[config.mk]
export PLATFORM = asap7
export DESIGN_NAME = elevator_step_decoder_flat
export DESIGN_NICKNAME = d
export VERILOG_FILES = /design/src/rtl/elevator_pkg.sv /design/src/rtl/elevator_step_decoder_if.sv /design/src/rtl/elevator_phase_sync.sv /design/src/rtl/elevator_step_decoder.sv /design/src/flat_wrapper.sv
export SDC_FILE = /design/constraint.sdc
export NUM_CORES = 1
export LEC_CHECK = 0
export BUFFER_PORTS_ARGS = -buffer_cell BUFx2_ASAP7_75t_R
export CAP_MARGIN = 20
export CORE_AREA = 2.5 2.5 14 11.9
export CORNER = TC
export DETAILED_ROUTE_END_ITERATION = 8
export DIE_AREA = 0 0 16.5 14.4
export PLACE_DENSITY = 0.69
export REMOVE_ABC_BUFFERS = 1
export SLEW_MARGIN = 10
export SYNTH_ARGS = -nofsm -noshare
export SYNTH_HDL_FRONTEND = slang
export SYNTH_HIERARCHICAL = 1
export SYNTH_MINIMUM_KEEP_SIZE = 0
export SYNTH_SLANG_ARGS = --single-unit
[constraint.sdc]
# times in ps, capacitances in fF
create_clock -name clk -period 730 [get_ports clk]
set_clock_uncertainty 20 [all_clocks]
set_input_delay 36.5 -clock clk [delete_from_list [all_inputs] [get_ports clk]]
set_output_delay 36.5 -clock clk [all_outputs]
set_load 5 [all_outputs]
[src/rtl/elevator_pkg.sv]
// Shared definitions for the elevator stepper read side: coil phase codes,
// the dir_state encoding and the direction FSM state type.
package elevator_pkg;

    localparam logic [3:0] PH0       = 4'b1001;
    localparam logic [3:0] PH1       = 4'b1010;
    localparam logic [3:0] PH2       = 4'b0110;
    localparam logic [3:0] PH3       = 4'b0101;
    localparam logic [3:0] COILS_OFF = 4'b0000;

    localparam logic [1:0] DIR_UP   = 2'd0;
    localparam logic [1:0] DIR_DOWN = 2'd1;
    localparam logic [1:0] DIR_IDLE = 2'd2;

    typedef enum logic [1:0] {
        ST_UP   = DIR_UP,
        ST_DOWN = DIR_DOWN,
        ST_IDLE = DIR_IDLE
    } dir_state_e;

    typedef struct packed {
        logic       legal;
        logic [1:0] idx;
    } phase_t;

    // Maps a coil pattern to its phase index; coils-off and all other codes are not legal phases.
    function automatic phase_t decode_phase(input logic [3:0] code);
        phase_t p;
        p.legal = 1'b1;
        p.idx   = 2'd0;
        case (code)
            PH0:     p.idx = 2'd0;
            PH1:     p.idx = 2'd1;
            PH2:     p.idx = 2'd2;
            PH3:     p.idx = 2'd3;
            default: p.legal = 1'b0;
        endcase
        return p;
    endfunction

endpackage

[src/rtl/elevator_step_decoder_if.sv]
// Coil bus and decoded motion outputs between the stepper driver side (master)
// and the step decoder (slave).
interface elevator_step_decoder_if #(
    parameter int POS_W   = 11,
    parameter int FLOOR_W = 2
);
    logic [3:0]         motor_in;
    logic               fault_clr;
    logic               step_pulse;
    logic               step_dir;
    logic [1:0]         dir_state;
    logic [POS_W-1:0]   position;
    logic [FLOOR_W-1:0] floor;
    logic               at_floor;
    logic               at_limit;
    logic               fault;

    modport master (
        output motor_in, fault_clr,
        input  step_pulse, step_dir, dir_state, position, floor, at_floor, at_limit, fault
    );

    modport slave (
        input  motor_in, fault_clr,
        output step_pulse, step_dir, dir_state, position, floor, at_floor, at_limit, fault
    );
endinterface

[src/rtl/elevator_phase_sync.sv]
// Brings the asynchronous coil pattern into the clk domain and strobes for one
// cycle whenever the synchronized value differs from the previous one.
module elevator_phase_sync (
    input  logic       clk,
    input  logic       rst_n,
    input  logic [3:0] motor_in,
    output logic [3:0] code,
    output logic       change
);
    logic [3:0] meta_q;
    logic [3:0] sync_q;
    logic [3:0] prev_q;

    // NOTE: non-blocking assignments make the three stages shift one per edge instead of collapsing into one.
    always_ff @(posedge clk or negedge rst_n) begin
        if (!rst_n) begin
            meta_q <= 4'b0000;
            sync_q <= 4'b0000;
            prev_q <= 4'b0000;
        end else begin
            meta_q <= motor_in;
            sync_q <= meta_q;
            prev_q <= sync_q;
        end
    end

    assign code   = sync_q;
    assign change = (sync_q != prev_q);
endmodule

[src/rtl/elevator_step_decoder.sv]
// Decodes the stepper coil phase sequence into step pulses, direction, position and floor.
// Define ELV_STEP_FAULT_EN to flag skipped/illegal phases as a sticky fault that freezes counting.
module elevator_step_decoder
    import elevator_pkg::*;
#(
    parameter int STEPS_PER_FLOOR = 512,
    parameter int NUM_FLOORS      = 4,
    parameter int IDLE_CYCLES     = 2000000
) (
    input logic                  clk,
    input logic                  rst_n,
    elevator_step_decoder_if.slave bus
);
    localparam int POS_W   = $clog2(NUM_FLOORS * STEPS_PER_FLOOR);
    localparam int FLOOR_W = $clog2(NUM_FLOORS);
    localparam int SUB_W   = $clog2(STEPS_PER_FLOOR);
    localparam int TMR_W   = $clog2(IDLE_CYCLES + 1);

    localparam logic [POS_W-1:0] POS_TOP  = POS_W'(NUM_FLOORS * STEPS_PER_FLOOR - 1);
    localparam logic [SUB_W-1:0] SUB_TOP  = SUB_W'(STEPS_PER_FLOOR - 1);
    localparam logic [TMR_W-1:0] TMR_LAST = TMR_W'(IDLE_CYCLES - 1);
    localparam logic [TMR_W-1:0] TMR_MAX  = TMR_W'(IDLE_CYCLES);

    logic [3:0]         code;
    logic               change;
    phase_t             ph;
    logic [1:0]         ref_q;
    logic               ref_valid_q;
    logic [1:0]         delta;
    logic               is_off;
    logic               is_illegal;
    logic               is_up;
    logic               is_down;
    logic               counting;
    logic               step_up;
    logic               step_down;
    logic               fault_q;
    logic [POS_W-1:0]   pos_q;
    logic [SUB_W-1:0]   sub_q;
    logic [FLOOR_W-1:0] floor_q;
    logic               at_limit_q;
    logic               step_pulse_q;
    logic               step_dir_q;
    logic [TMR_W-1:0]   timer_q;
    dir_state_e         state_q;
    dir_state_e         state_d;

    elevator_phase_sync u_sync (
        .clk      (clk),
        .rst_n    (rst_n),
        .motor_in (bus.motor_in),
        .code     (code),
        .change   (change)
    );

    // Phase distance from the reference, mod 4: 1 = up, 3 = down, 2 = skip.
    assign ph         = decode_phase(code);
    assign delta      = ph.idx - ref_q;
    assign is_off     = change && (code == COILS_OFF);
    assign is_illegal = change && !ph.legal && (code != COILS_OFF);
    assign is_up      = change && ph.legal && ref_valid_q && (delta == 2'd1);
    assign is_down    = change && ph.legal && ref_valid_q && (delta == 2'd3);

`ifdef ELV_STEP_FAULT_EN
    logic is_skip;
    assign is_skip = change && ph.legal && ref_valid_q && (delta == 2'd2);

    // A new fault outranks a simultaneous clear.
    always_ff @(posedge clk or negedge rst_n) begin
        if (!rst_n)                      fault_q <= 1'b0;
        else if (is_skip || is_illegal)  fault_q <= 1'b1;
        else if (bus.fault_clr)          fault_q <= 1'b0;
    end
    assign counting = !fault_q;
`else
    logic unused_fault_clr;
    assign unused_fault_clr = bus.fault_clr;
    assign fault_q          = 1'b0;
    assign counting         = 1'b1;
`endif

    assign step_up   = is_up && counting;
    assign step_down = is_down && counting;

    always_ff @(posedge clk or negedge rst_n) begin
        if (!rst_n) begin
            ref_q       <= 2'd0;
            ref_valid_q <= 1'b0;
        end else if (is_off || is_illegal) begin
            ref_valid_q <= 1'b0;
        end else if (change && ph.legal) begin
            ref_q       <= ph.idx;
            ref_valid_q <= 1'b1;
        end
    end

    // Floor is tracked with a wrapping sub-floor counter rather than dividing the position.
    always_ff @(posedge clk or negedge rst_n) begin
        if (!rst_n) begin
            pos_q        <= '0;
            sub_q        <= '0;
            floor_q      <= '0;
            at_limit_q   <= 1'b0;
            step_pulse_q <= 1'b0;
            step_dir_q   <= 1'b0;
        end else begin
            step_pulse_q <= step_up || step_down;
            if (step_up) begin
                step_dir_q <= 1'b0;
                if (pos_q == POS_TOP) begin
                    at_limit_q <= 1'b1;
                end else begin
                    at_limit_q <= 1'b0;
                    pos_q      <= pos_q + 1'b1;
                    if (sub_q == SUB_TOP) begin
                        sub_q   <= '0;
                        floor_q <= floor_q + 1'b1;
                    end else begin
                        sub_q <= sub_q + 1'b1;
                    end
                end
            end else if (step_down) begin
                step_dir_q <= 1'b1;
                if (pos_q == '0) begin
                    at_limit_q <= 1'b1;
                end else begin
                    at_limit_q <= 1'b0;
                    pos_q      <= pos_q - 1'b1;
                    if (sub_q == '0) begin
                        sub_q   <= SUB_TOP;
                        floor_q <= floor_q - 1'b1;
                    end else begin
                        sub_q <= sub_q - 1'b1;
                    end
                end
            end
        end
    end

    always_ff @(posedge clk or negedge rst_n) begin
        if (!rst_n)                     timer_q <= '0;
        else if (step_up || step_down)  timer_q <= '0;
        else if (timer_q != TMR_MAX)    timer_q <= timer_q + 1'b1;
    end

    always_ff @(posedge clk or negedge rst_n) begin
        if (!rst_n) state_q <= ST_IDLE;
        else        state_q <= state_d;
    end

    // NOTE: state_d gets its default first so no path through the block can infer a latch.
    always_comb begin
        state_d = state_q;
        if (is_off)                    state_d = ST_IDLE;
        else if (step_up)              state_d = ST_UP;
        else if (step_down)            state_d = ST_DOWN;
        else if (timer_q == TMR_LAST)  state_d = ST_IDLE;
    end

    assign bus.step_pulse = step_pulse_q;
    assign bus.step_dir   = step_dir_q;
    assign bus.dir_state  = state_q;
    assign bus.position   = pos_q;
    assign bus.floor      = floor_q;
    assign bus.at_floor   = (sub_q == '0);
    assign bus.at_limit   = at_limit_q;
    assign bus.fault      = fault_q;
endmodule
[src/flat_wrapper.sv]
// flat-port wrapper written by rule: the top's interface ports become plain ports
module elevator_step_decoder_flat import elevator_pkg::*;
#(
    parameter int STEPS_PER_FLOOR = 512,
    parameter int NUM_FLOORS      = 4,
    parameter int IDLE_CYCLES     = 2000000
)
  (clk, rst_n, bus_motor_in, bus_fault_clr, bus_step_pulse, bus_step_dir, bus_dir_state, bus_position, bus_floor, bus_at_floor, bus_at_limit, bus_fault);
  elevator_step_decoder_if bus_i ();
  input logic clk;
  input logic rst_n;
  input wire logic [$bits(bus_i.motor_in)-1:0] bus_motor_in;
  input wire logic [$bits(bus_i.fault_clr)-1:0] bus_fault_clr;
  output wire logic [$bits(bus_i.step_pulse)-1:0] bus_step_pulse;
  output wire logic [$bits(bus_i.step_dir)-1:0] bus_step_dir;
  output wire logic [$bits(bus_i.dir_state)-1:0] bus_dir_state;
  output wire logic [$bits(bus_i.position)-1:0] bus_position;
  output wire logic [$bits(bus_i.floor)-1:0] bus_floor;
  output wire logic [$bits(bus_i.at_floor)-1:0] bus_at_floor;
  output wire logic [$bits(bus_i.at_limit)-1:0] bus_at_limit;
  output wire logic [$bits(bus_i.fault)-1:0] bus_fault;
  assign bus_i.motor_in = bus_motor_in;
  assign bus_i.fault_clr = bus_fault_clr;
  assign bus_step_pulse = bus_i.step_pulse;
  assign bus_step_dir = bus_i.step_dir;
  assign bus_dir_state = bus_i.dir_state;
  assign bus_position = bus_i.position;
  assign bus_floor = bus_i.floor;
  assign bus_at_floor = bus_i.at_floor;
  assign bus_at_limit = bus_i.at_limit;
  assign bus_fault = bus_i.fault;
  elevator_step_decoder #(.STEPS_PER_FLOOR(STEPS_PER_FLOOR), .NUM_FLOORS(NUM_FLOORS), .IDLE_CYCLES(IDLE_CYCLES)) u_core (.clk(clk), .rst_n(rst_n), .bus(bus_i));
endmodule
==> results of run 1 <==
## cell usage after synthesis
| library cell | n |
|---|---|
| OR3x1_ASAP7_75t_R | 14 |
| AND3x2_ASAP7_75t_R | 1 |
| NOR2x1_ASAP7_75t_R | 6 |
| AND3x1_ASAP7_75t_R | 34 |
| AND5x1_ASAP7_75t_R | 5 |
| AO31x2_ASAP7_75t_R | 1 |
| NOR3x1_ASAP7_75t_R | 2 |
| OR2x2_ASAP7_75t_R | 9 |
| OA31x2_ASAP7_75t_R | 1 |
| INVx1_ASAP7_75t_R | 51 |
| OA21x2_ASAP7_75t_R | 14 |
| OR5x1_ASAP7_75t_R | 11 |
| OA211x2_ASAP7_75t_R | 5 |
| TIELOx1_ASAP7_75t_R | 1 |
| OR4x1_ASAP7_75t_R | 10 |
| AND2x2_ASAP7_75t_R | 14 |
| AO21x1_ASAP7_75t_R | 13 |
| NAND2x1_ASAP7_75t_R | 26 |
| XNOR2x2_ASAP7_75t_R | 25 |
| AOI22x1_ASAP7_75t_R | 1 |
| AND4x1_ASAP7_75t_R | 11 |
| FAx1_ASAP7_75t_R | 1 |
| OAI21x1_ASAP7_75t_R | 8 |
| BUFx2_ASAP7_75t_R | 12 |
| AO22x1_ASAP7_75t_R | 1 |
| XOR2x2_ASAP7_75t_R | 8 |
| AOI211x1_ASAP7_75t_R | 2 |
| AO221x1_ASAP7_75t_R | 2 |
| AOI21x1_ASAP7_75t_R | 2 |
| TIEHIx1_ASAP7_75t_R | 2 |
| DFFASRHQNx1_ASAP7_75t_R | 63 |
## registers in the layout (all words and copies together) (netlist names)
register               cells
u_core/ref_q               2
u_core/sub_q               9
u_core/bus.dir_state       2
u_core/ref_valid_q         1
u_core/timer_q            21
u_core/bus.floor           2
u_core/bus.step_dir        1
u_core/bus.step_pulse      1
u_core/bus.at_limit        1
u_core/u_sync/code         4
u_core/bus.position       11
u_core/u_sync/prev_q       4
u_core/u_sync/meta_q       4
## final timing paths
path	slack, ps	from	end	depth (start not counted)
worst max register to register	87	u_core/u_sync/code[1]	u_core/bus.position[10]	15
worst min-delay path	0.9	rst_n	u_core/bus.position[5]	2
min in group clk	4	bus_motor_in[3]	u_core/u_sync/meta_q[3]	4
worst min register to register	27	u_core/u_sync/meta_q[3]	u_core/u_sync/code[3]	1
worst max-delay path	87	u_core/u_sync/code[1]	u_core/bus.position[10]	15
max in group asynchronous	609	rst_n	u_core/bus.dir_state[1]	2
## power by group through the flow
stage               logic (W)  registers (W)  clock network [W]
floorplan            0.000137       0.000154                  0
global placement     0.000162       0.000159                  0
detailed placement   0.000164       0.000159                  0
CTS                  0.000165       0.000157          0.0000769
global route         0.000173       0.000160          0.0000800
finish               0.000164       0.000157          0.0000754
## area by class of cell
class | count | area, sq um | area share
multi-input cells | 227 | 24.6 | 0.409
repair buffers | 40 | 2.96 | 0.0492
well taps | 68 | 1.98 | 0.0329
clock inverters | 4 | 0.321 | 0.00533
flip-flops and latches | 63 | 23.9 | 0.397
clock buffers | 12 | 1.40 | 0.0233
tie cells | 64 | 2.80 | 0.0465
inverters | 51 | 2.23 | 0.0371
## routing by layer
metal,global-route usage,part of all wire
M3,0.0965,0.50
M7,0,0
M5,0.0110,0.020
M4,0.0205,0.082
M2,0.105,0.39
M6,0,0
## worst register-to-register path, stage delays in order, from the launching register on
cell and delay (ps):
DFFASRHQNx1_ASAP7_75t_R 66, INVx1_ASAP7_75t_R 37, NOR2x1_ASAP7_75t_R 25, AND3x1_ASAP7_75t_R 32
OA21x2_ASAP7_75t_R 32, OAI21x1_ASAP7_75t_R 15, INVx1_ASAP7_75t_R 44, NAND2x1_ASAP7_75t_R 35
INVx1_ASAP7_75t_R 50, FAx1_ASAP7_75t_R 76, INVx1_ASAP7_75t_R 30, OR5x1_ASAP7_75t_R 50
OR3x1_ASAP7_75t_R 36, AO22x1_ASAP7_75t_R 32, OR4x1_ASAP7_75t_R 38, AND3x1_ASAP7_75t_R 17
## kinds of logic after synthesis
family | count (synthesis) | synth area share
and+or+nand+nor | 143 | 0.260
AOI/OAI and AO/OA | 50 | 0.110
xor gates and xnor gates | 33 | 0.102
buffers and inverters | 63 | 0.0600
other | 3 | 0.00254
adders and majority gates | 1 | 0.00394
DFF | 63 | 0.462
## through the flow
step	cells	setup slack (ps)	setup TNS, ps	instance area (sq um)	util
6_report	529	87.1	0	60.2	0.573
5_1_grt	529	58.5	0	60.2	0.573
4_1_cts	528	91.7	0	60.1	0.572
3_5_place_dp	500	96.8	0	57.5	0.547
3_3_place_gp	500	103	0	57.5	0.547
2_1_floorplan	405	-47.9	-57.0	53.5	-
==> results, run 1 <==
- The run finished with clean final reports.
- Across the run, the number of max-cap violations was 0.
- The routed wire length per instance is 1.72 um.
- The clock reaches the later pin of the worst-skew pair after roughly 62 ps.
- The initial utilization of the core area, before any placement, comes to 0.492.
- The overflow left after global routing is 0.
- The first global-routing pass estimated around 1.5 mm of wire.
- Routability-driven placement finished with a final weighted congestion of around 0.52.
- In the layout the commonest cells are DFFASRHQNx1_ASAP7_75t_R, TIEHIx1_ASAP7_75t_R, INVx1_ASAP7_75t_R, BUFx2_ASAP7_75t_R, AND3x1_ASAP7_75t_R.
- Yosys attributes the largest share of cell area to DFFASRHQNx1_ASAP7_75t_R, XNOR2x2_ASAP7_75t_R, AND3x1_ASAP7_75t_R.
- The share of synthesized area in the top cell type comes to 0.462.
- A synthesized cell averages ~0.15 sq um.
- The worst setup path is launched from a register.
- In this run the post-CTS setup repair buffer count came out at 0.
- Using the TritonRoute via totals, the vias-per-cell ratio works out to 6.56.
- The sum of net half-perimeters after detailed placement is approximately 640 um.
- The depth of the CTS H-tree is 3.
- Wire segments on M4 add up to approximately 75 um in the final route.
- The number of fill cells is ~530.
- For this design, the sink count on the clock tree is 63.
- The number of nets in the finished design is about 460.
- The number of buffer cells added on primary ports is 24.
- The TritonCTS clock tree is built.
- Of the synthesized area, sequential elements account for 0.462.
- The total number of vias is 3471.
- The length of routed M3 wiring is 456 um.
- Static timing analysis puts the maximum clock frequency at between 1500 and 2000 MHz.
- Measured against its own limit, the worst slew margin works out to 0.416.
- The hold buffer count at CTS is 12.
- The share of total power dissipated in sequential elements is 0.396.
- The number of nets still failing antenna checks after routing is 0.
- The floorplan step set the die height to about 14 um.
- In this run the power spent charging and discharging nets is roughly 0.00016 W.
- The critical path goes through INVx1, NOR2x1, AND3x1, OA21x2, OAI21x1, INVx1, NAND2x1, INVx1, FAx1, INVx1, OR5x1, OR3x1, AO22x1, OR4x1, AND3x1.
- The final antenna diode count is 0.
- The cell type contributing the most total cell area after synthesis is DFFASRHQNx1_ASAP7_75t_R.
- Gates resized during post-CTS repair numbered 0.
- The final wirelength is roughly 910 um.
- Entering global routing, the biggest net connects 64 pins.
- The largest individual stage delay along the critical path comes from the cell FAx1_ASAP7_75t_R.
- The final-report hold violation count is 0.
- Counting every instance in the synthesized netlist gives 356.
- The Yosys step of the flow raised 34 warnings.
- The die span in x is ~17 um.
- The floorplan step defined a die boundary enclosing 238 sq um.
- By instance count, the cell type seen most on the critical path is INVx1_ASAP7_75t_R.
- The power per unit of standard cell area is between 6000 and 7000 nW/um^2.
- The length of the first detailed-routing pass in iterations is 3.
- For this run, the total global-route usage over all layers was measured as 0.0479.
- In this run, distinct cell masters in the synthesized netlist total 31.
- During I/O placement, the number of pins put on the boundary was 27.
- Setup repair after global routing left no endpoint under its margin.
- The maximum buffer depth of the clock tree is 2.
- In this run the clock root is driven by a BUFx4_ASAP7_75t_R.
- Of the available clock period, the critical path in the final layout requires 0.881.
- The post-synthesis register bit count is 63.
- The share of post-route cells with drive strength above 1 is 0.291.
- The number of setup violations in the final report is 0.
- The core box area is about 110 sq um.
- The clock edge transition at the registers on the reported setup and hold paths is between 20 and 25 ps.
- The final hold slack is 0.914 ps.
- The family with the most delay on the worst path is simple AND/OR/NAND/NOR gates.
- On the worst path, the slowest cell contributes a delay of between 70 and 80 ps.
- The static leakage is 39.8 nW.
- The critical setup path kind is register to register.
- The buffering stage count on the worst path with inverters included is 4.
- The area of the mapped netlist is about 52 sq um.
- Total power for the finished layout comes to just under 0.0004 W.
- The fraction of power consumed by the clock network is 0.190.
- TritonCTS created 9 clock buffers.
- The pin slew with the least headroom to its limit is around 190 ps.
- The floorplan has 34 rows.
- The class of the worst hold path is input pin to async pin.
- Of the total power, the share spent switching nets is 0.402.
- The largest fanout on the critical path is 12.
- The final max-slew violation count is 0.
- The detailed router finished its first iteration with 77 violations.
- After detailed routing, the wire length on M2 is around 360 um.
- The nature of the critical path endpoint is a register.
- The via count of the first global-routing pass is 3200.
- The proportion of power drawn by combinational gates is 0.414.
- The critical path data arrival time is roughly 680 ps.
- In the routed design, unresolved DRC markers number 0.
- The maximum ir drop on the vdd rail is roughly 1.5 mV.
- The internal power is roughly 0.00024 W.
- The layout-stage area growth over the synthesis result is 16.3%.
- Data on the critical path is required at its endpoint by between 700 and 800 ps.
- The clock period minus worst slack is between 600 and 700 ps.
Power figures use the tool's default switching activity.
==> inputs of run 2 (changes only) <==
--- a/config.mk
+++ b/config.mk
@@ -7,11 +7,11 @@
 export LEC_CHECK = 0
 export BUFFER_PORTS_ARGS = -buffer_cell BUFx2_ASAP7_75t_R
 export CAP_MARGIN = 20
-export CORE_AREA = 2.5 2.5 14 11.9
+export CORE_AREA = 2.5 2.5 12.9 11.1
 export CORNER = TC
 export DETAILED_ROUTE_END_ITERATION = 8
-export DIE_AREA = 0 0 16.5 14.4
-export PLACE_DENSITY = 0.69
+export DIE_AREA = 0 0 15.4 13.6
+export PLACE_DENSITY = 0.81
 export REMOVE_ABC_BUFFERS = 1
 export SLEW_MARGIN = 10
 export SYNTH_ARGS = -nofsm -noshare
==> constraint.sdc (replaced) <==
# times in ps, capacitances in fF
create_clock -name clk -period 730 [get_ports clk]
set_clock_uncertainty 20 [all_clocks]
set_input_delay 73 -clock clk [delete_from_list [all_inputs] [get_ports clk]]
set_output_delay 73 -clock clk [all_outputs]
set_load 5 [all_outputs]
==> results, run 2 (synthesis gave the netlist of run 1 again) <==
- The run finished with clean final reports.
- In the global route stage, M3 resource usage came out at 0.106.
- The final-report hold violation count is 0.
- The pin slew with the least headroom to its limit is 194 ps.
- The wire-length estimate of the detail-placed layout is roughly 640 um.
- The clock tree root buffer cell is BUFx2_ASAP7_75t_R.
- The launching point of the worst reg2reg path is u_core/u_sync/code[1].
- Hold is met by ~15 ps.
- In this run the count of I/O pins placed on the die edge is 27.
- Across the run, the number of max-cap violations was 0.
- The detail route stage leaves a number of antenna-violating nets equal to 0.
- For this design the total switching power over the nets is around 0.00017 W.
- Once the clock tree was built, the resizer swapped 0 gates to a different size.
- The critical setup path kind is register to register.
- The share of post-route cells with drive strength above 1 is 0.283.
- The most congested layer reported by global routing is M2.
- The power per unit of standard cell area is roughly 6500 nW/um^2.
- After global routing the overflow that remains totals 0.
- After floorplanning, the core was sized to cover ~86 sq um.
- The register with the most flip-flops in the layout has 21 of them.
- The static leakage is ~40 nW.
- The TritonCTS clock tree is built.
- After detailed routing, the number of vias per cell comes to slightly below 7.
- In this design, the largest share of critical-path delay is due to simple AND/OR/NAND/NOR gates.
- The initial utilization of the core area, before any placement, comes to 0.599.
- The maximum buffer depth of the clock tree is 2.
- The number of setup violations in the final report is 0.
- After detailed placement, the total cell area comes to roughly 57 sq um.
- The completed layout was analyzed and its total power is ~0.00039 W.
- The final wirelength is 887 um.
- In this run the post-CTS setup repair buffer count came out at 0.
- The wire length of the first global-routing pass is 1.46 mm.
- The final estimated routing congestion in global placement is between 0.5 and 0.6.
- For the finished layout, the period the worst path requires is 640 ps.
- The worst max-slew margin expressed relative to the limit is 0.394.
- The finished cells cover between 50 and 60 sq um.
- Counting flops per register, the top entry is u_core/timer_q.
- The final cycle utilization of the critical path is 0.877.
- In the layout the commonest cells are DFFASRHQNx1_ASAP7_75t_R, TIEHIx1_ASAP7_75t_R, INVx1_ASAP7_75t_R, BUFx2_ASAP7_75t_R, AND3x1_ASAP7_75t_R.
- The worst hold path belongs to the class input pin to register.
- The length of the first detailed-routing pass in iterations is 4.
- Summing all flip-flop and latch instances after layout gives 23.9 sq um.
- The maximum ir drop on the vdd rail is about 2.7 mV.
- The area of combinational cells with multiple inputs is roughly 25 sq um.
- Of the total power, the clock network draws 0.172.
- The maximum clock frequency is 1560 MHz.
- The hold buffer count at CTS is 8.
- The count of buffers added on input and output ports is 24.
- The startpoint class of the critical path is a register.
- The proportion of power drawn by combinational gates is 0.423.
- In the global route stage, M4 resource usage came out at 0.0193.
- The final max-slew violation count is 0.
- For this design, the slowest cell found on the critical path is FAx1_ASAP7_75t_R.
- After floorplanning, the core was divided into 31 placement rows.
- The via count of the first global-routing pass is between 3000 and 4000.
- The net count of the finished layout is approximately 460.
- The die covers approximately 210 sq um.
- The number of buffers and inverters on the critical path is 4.
- The largest fanout on the critical path is 12.
- The largest incremental delay on the critical path is about 75 ps.
- The total number of clock tree sinks is 63.
- The pin count of the biggest net entering global routing is between 60 and 70.
- The overall global routing resource usage is 0.0517.
- Once routing completed, OpenROAD measured the worst setup slack at around 90 ps.
- The share of power burned in registers is 0.405.
- The worst setup slack before clock tree synthesis is 99.4 ps.
- The post-route DRC violation count is 0.
- The floorplan die height is 13.6 um.
- The H-tree generated during clock tree synthesis spans 3 levels.
- The floorplan step set the die width to between 15 and 20 um.
- Cell internal power was estimated by the tool at about 0.00022 W.
- The signal on the critical path passes through INVx1, NOR2x1, AND3x1, OA21x2, OAI21x1, INVx1, NAND2x1, INVx1, FAx1, INVx1, OR5x1, OR3x1, AO22x1, OR4x1, AND3x1.
- The data required time at the worst endpoint is a little under 800 ps.
- Setup repair after global routing left no endpoint under its margin.
- The final antenna diode count is 0.
- Tracing the worst setup path back leads to its startpoint at u_core/u_sync/code[1].
- The CTS buffer count is 9.
- Of the total power, the share spent switching nets is 0.427.
- The routed wire length per instance is approximately 1.7 um.
- The first-iteration detailed-routing DRC count is ~110.
- From synthesis to final layout, the design area changed by 15.6%.
- For this run, global-route usage on M2 was measured as 0.113.
- The clock edge transition at the registers on the reported setup and hold paths is between 30 and 40 ps.
- The number of fill cells is between 400 and 500.
- The clock latency at the later pin of the worst-skew pair is 65 ps.
- The setup TNS is 0 ps.
- In this design, the critical path's most frequently occurring cell is INVx1_ASAP7_75t_R.
- The worst hold path begins at bus_motor_in[3].
- The nature of the critical path endpoint is a register.
- The final route contains 3560 vias.
- STA puts the critical path data arrival time at ~680 ps.
## run 2: cell count changes in the layout (fill, tap and decap cells not counted), sizes merged
| cell | delta |
|---|---|
| CKINVDC | +2 |
| BUF | -7 |
## run 2: worst reg2reg max path, stage delays in order (launching register included)
cell                     delay (ps)
DFFASRHQNx1_ASAP7_75t_R          70
INVx1_ASAP7_75t_R                38
NOR2x1_ASAP7_75t_R               26
AND3x1_ASAP7_75t_R               33
OA21x2_ASAP7_75t_R               33
OAI21x1_ASAP7_75t_R              15
INVx1_ASAP7_75t_R                42
NAND2x1_ASAP7_75t_R              33
INVx1_ASAP7_75t_R                49
FAx1_ASAP7_75t_R                 77
INVx1_ASAP7_75t_R                28
OR5x1_ASAP7_75t_R                51
OR3x1_ASAP7_75t_R                35
AO22x1_ASAP7_75t_R               32
OR4x1_ASAP7_75t_R                38
AND3x1_ASAP7_75t_R               17
## run 2: final timing paths
check / to / slack (ps) / depth (start not counted)
max in group asynchronous: u_core/bus.dir_state[1] / 574 / 2
max: u_core/bus.position[10] / 90 / 15
min in group asynchronous: u_core/bus.position[9] / 26 / 2
min: u_core/u_sync/meta_q[3] / 15 / 3
min reg2reg: u_core/u_sync/code[2] / 22 / 1
max reg2reg: u_core/bus.position[10] / 90 / 15
## run 2: stage by stage
step | instances | utilization
after floorplan | 405 | -
after global placement | 494 | 0.664
after CTS | 518 | 0.693
after global routing | 518 | 0.693
after detailed placement | 494 | 0.664
final | 518 | 0.693
## run 2: routing by layer
metal / share of wire / routed length (um)
M7: 0 / 0
M2: 0.38 / 338
M6: 0 / 0
M3: 0.50 / 446
M4: 0.088 / 78
M5: 0.025 / 22
## run 2: power by group through the flow
stage          Combinational, W  Clock (W)  Sequential (W)
2_1_floorplan          0.000137          0        0.000154
3_3_place_gp           0.000162          0        0.000158
3_5_place_dp           0.000163          0        0.000159
4_1_cts                0.000165  0.0000675        0.000156
5_1_grt                0.000171  0.0000713        0.000160
6_report               0.000164  0.0000668        0.000157
## run 2: cell type report
| cell class | instances | share of cell area |
|---|---|---|
| multi-input cells | 227 | 0.412 |
| flip-flops and latches | 63 | 0.399 |
| tie cells | 64 | 0.0468 |
| repair buffers | 35 | 0.0434 |
| inverters | 51 | 0.0373 |
| well taps | 62 | 0.0302 |
| clock inverters | 6 | 0.0171 |
| clock buffers | 10 | 0.0144 |
==> inputs of run 3 (changes only) <==
--- a/config.mk
+++ b/config.mk
@@ -11,6 +11,7 @@
 export CORNER = TC
 export DETAILED_ROUTE_END_ITERATION = 8
 export DIE_AREA = 0 0 15.4 13.6
+export MAX_ROUTING_LAYER = M5
 export PLACE_DENSITY = 0.81
 export REMOVE_ABC_BUFFERS = 1
 export SLEW_MARGIN = 10
==> results, run 3 (synthesis gave the netlist of run 1 again) <==
- The floorplan die height is between 10 and 15 um.
- Setup violations remaining at the end of the flow were counted as 0.
- Once placement completed, the tool counted placed cells totaling 494.
- The critical path data arrival time is 683 ps.
- The number of cells in the finished layout apart from fillers is 518.
- 27 I/O pins were placed.
- At the end of routability-driven placement, the weighted congestion stood at around 0.59.
- The floorplan step defined a die boundary enclosing roughly 210 sq um.
- In this run the deepest clock path goes through 2 buffers.
- The tool flagged a number of max-cap violations equal to 0.
- The total non-filler cell area in the finished layout is 59.3 sq um.
- The maximum ir drop on the vdd rail is between 2 and 3 mV.
- The largest register by flop count is u_core/timer_q.
- At the end of the flow, the number of nets in the layout was between 400 and 500.
- The clock latency at the later pin of the worst-skew pair is approximately 65 ps.
- The critical setup path kind is register to register.
- After clock tree synthesis, the clock-pin slew on the worst setup and hold paths is approximately 37 ps.
- The overall global routing resource usage is 0.0676.
- The area growth from synthesis to layout is 14.6%.
- At the placement stage, the worst setup path has a slack of 98.7 ps.
- The final max-slew violation count was 0.
- The placed instances occupy a cell area of around 57 sq um.
- The startpoint class of the critical path is a register.
- The first-iteration detailed-routing DRC count is 123.
- The sum of net half-perimeters after detailed placement is between 600 and 700 um.
- The pin count of the biggest net entering global routing is 64.
- For this configuration, the core starts out at a cell density of 0.599.
- The number of gates given a new drive strength after cts is 0.
- The data required time at the worst endpoint is roughly 770 ps.
- Summed over all layers, the routed wires come to 900 um.
- The first global-routing pass estimated ~1.5 mm of wire.
- The depth of the CTS H-tree is 3.
- The number of buffer cells added on primary ports is 24.
- The cell sitting at the root of the clock tree is a BUFx2_ASAP7_75t_R.
- The largest fanout on the critical path is 12.
- The nature of the critical path endpoint is a register.
- The overflow left after global routing is 0.
- After detailed routing, the average wire length per cell comes to ~1.7 um.
- For the pin with the worst max-slew slack, the measured transition is roughly 190 ps.
- After layout, the worst setup slack is roughly 90 ps.
- The floorplan has 31 rows.
- The post-route DRC violation count is 0.
- The via count of the first global-routing pass came to roughly 3200.
- The CTS buffer count is 9.
- The top cell types in the final layout, fill and taps aside, are DFFASRHQNx1_ASAP7_75t_R, TIEHIx1_ASAP7_75t_R, INVx1_ASAP7_75t_R, BUFx2_ASAP7_75t_R, AND3x1_ASAP7_75t_R.
- The final-report hold violation count was 0.
- The mean number of vias per cell is slightly below 7.
- The share of the core filled with cells in the final layout is 0.687.
- The count of nets left with antenna violations once routing finished came out at 0.
- Dividing the final minimum period by the clock period gives 0.877.
- The power per unit of standard cell area is ~6500 nW/um^2.
- The final route contains approximately 3500 vias.
- The clock period minus worst slack is 640 ps.
- The pre-antenna-repair detailed-routing pass consisted of 4 iterations.
- The final hold slack is roughly 16 ps.
- The total number of clock tree sinks is between 60 and 70.
- The core box area is approximately 86 sq um.
- The static leakage is between 30 and 40 nW.
- Derived from the worst setup path, the maximum achievable clock frequency is between 1500 and 2000 MHz.
- The die span in x is 15.4 um.
- Setup repair after global routing left no endpoint under its margin.
- The flip-flop count of the largest register, all copies and words added is 21.
- 0 antenna diodes ended up in the layout.
- Hold repair after CTS inserted 8 buffers.
- The run finished with clean final reports.
- The share of post-route cells with drive strength above 1 is 0.283.
- In this run the worst hold path is classified as input pin to register.
- After clock tree synthesis, the setup repair step added 0 buffers.
- The TritonCTS clock tree is built.
- In this run the tightest slew margin relative to its limit is 0.410.
run 3: cell types whose count changed in the layout (fill, tap and decap cells not counted):
cell	change
INVx4_ASAP7_75t_R	-3
BUFx10_ASAP7_75t_R	-1
BUFx8_ASAP7_75t_R	+1
INVx3_ASAP7_75t_R	+3
CKINVDCx5p33_ASAP7_75t_R	-2
INVx5_ASAP7_75t_R	+2
run 3: report_power, final:
group	internal [W]	switching (W)	total [W]
Combinational	0.0000787	0.0000853	0.000164
Sequential	0.000120	0.0000364	0.000157
Clock	0.0000213	0.0000419	0.0000632
Total	0.000220	0.000164	0.000384
run 3: routing by layer:
metal | GRT usage | vias to the layer above | wire length [um]
M7 | - | - | 0
M6 | - | 0 | 0
M5 | 0.0148 | 0 | 21
M4 | 0.0177 | 31 | 66
M3 | 0.106 | 187 | 459
M2 | 0.114 | 1990 | 352
M1 | - | 1335 | -
run 3: worst paths after layout:
kind,from,end,slack (ps),cells past startpoint
max in group asynchronous,rst_n,u_core/bus.dir_state[1],576,2
setup / recovery,u_core/u_sync/code[1],u_core/bus.position[10],90,15
hold reg to reg,u_core/u_sync/meta_q[2],u_core/u_sync/code[2],23,1
min in group asynchronous,rst_n,u_core/bus.position[5],31,2
hold / removal,bus_motor_in[1],u_core/u_sync/meta_q[1],16,3
setup reg to reg,u_core/u_sync/code[1],u_core/bus.position[10],90,15
run 3: final cells by class:
type                    count  area [sq um]
clock buffers              10         0.831
repair buffers             35          2.60
flip-flops and latches     63          23.9
fillers                   421          27.0
inverters                  51          2.23
multi-input cells         227          24.6
clock inverters             6         0.539
well taps                  62          1.81
tie cells                  64          2.80
run 3: per-stage QoR:
stage	setup TNS, ps	power, W
floorplan	-57.0	0.000291
global placement	0	0.000320
detailed placement	0	0.000323
CTS	0	0.000385
global route	0	0.000398
finish	0	0.000384
run 3: critical path: stages, from the launching register on:
cell,delay (ps)
DFFASRHQNx1_ASAP7_75t_R,70
INVx1_ASAP7_75t_R,38
NOR2x1_ASAP7_75t_R,26
AND3x1_ASAP7_75t_R,33
OA21x2_ASAP7_75t_R,32
OAI21x1_ASAP7_75t_R,15
INVx1_ASAP7_75t_R,42
NAND2x1_ASAP7_75t_R,33
INVx1_ASAP7_75t_R,49
FAx1_ASAP7_75t_R,75
INVx1_ASAP7_75t_R,28
OR5x1_ASAP7_75t_R,51
OR3x1_ASAP7_75t_R,35
AO22x1_ASAP7_75t_R,32
OR4x1_ASAP7_75t_R,38
AND3x1_ASAP7_75t_R,17
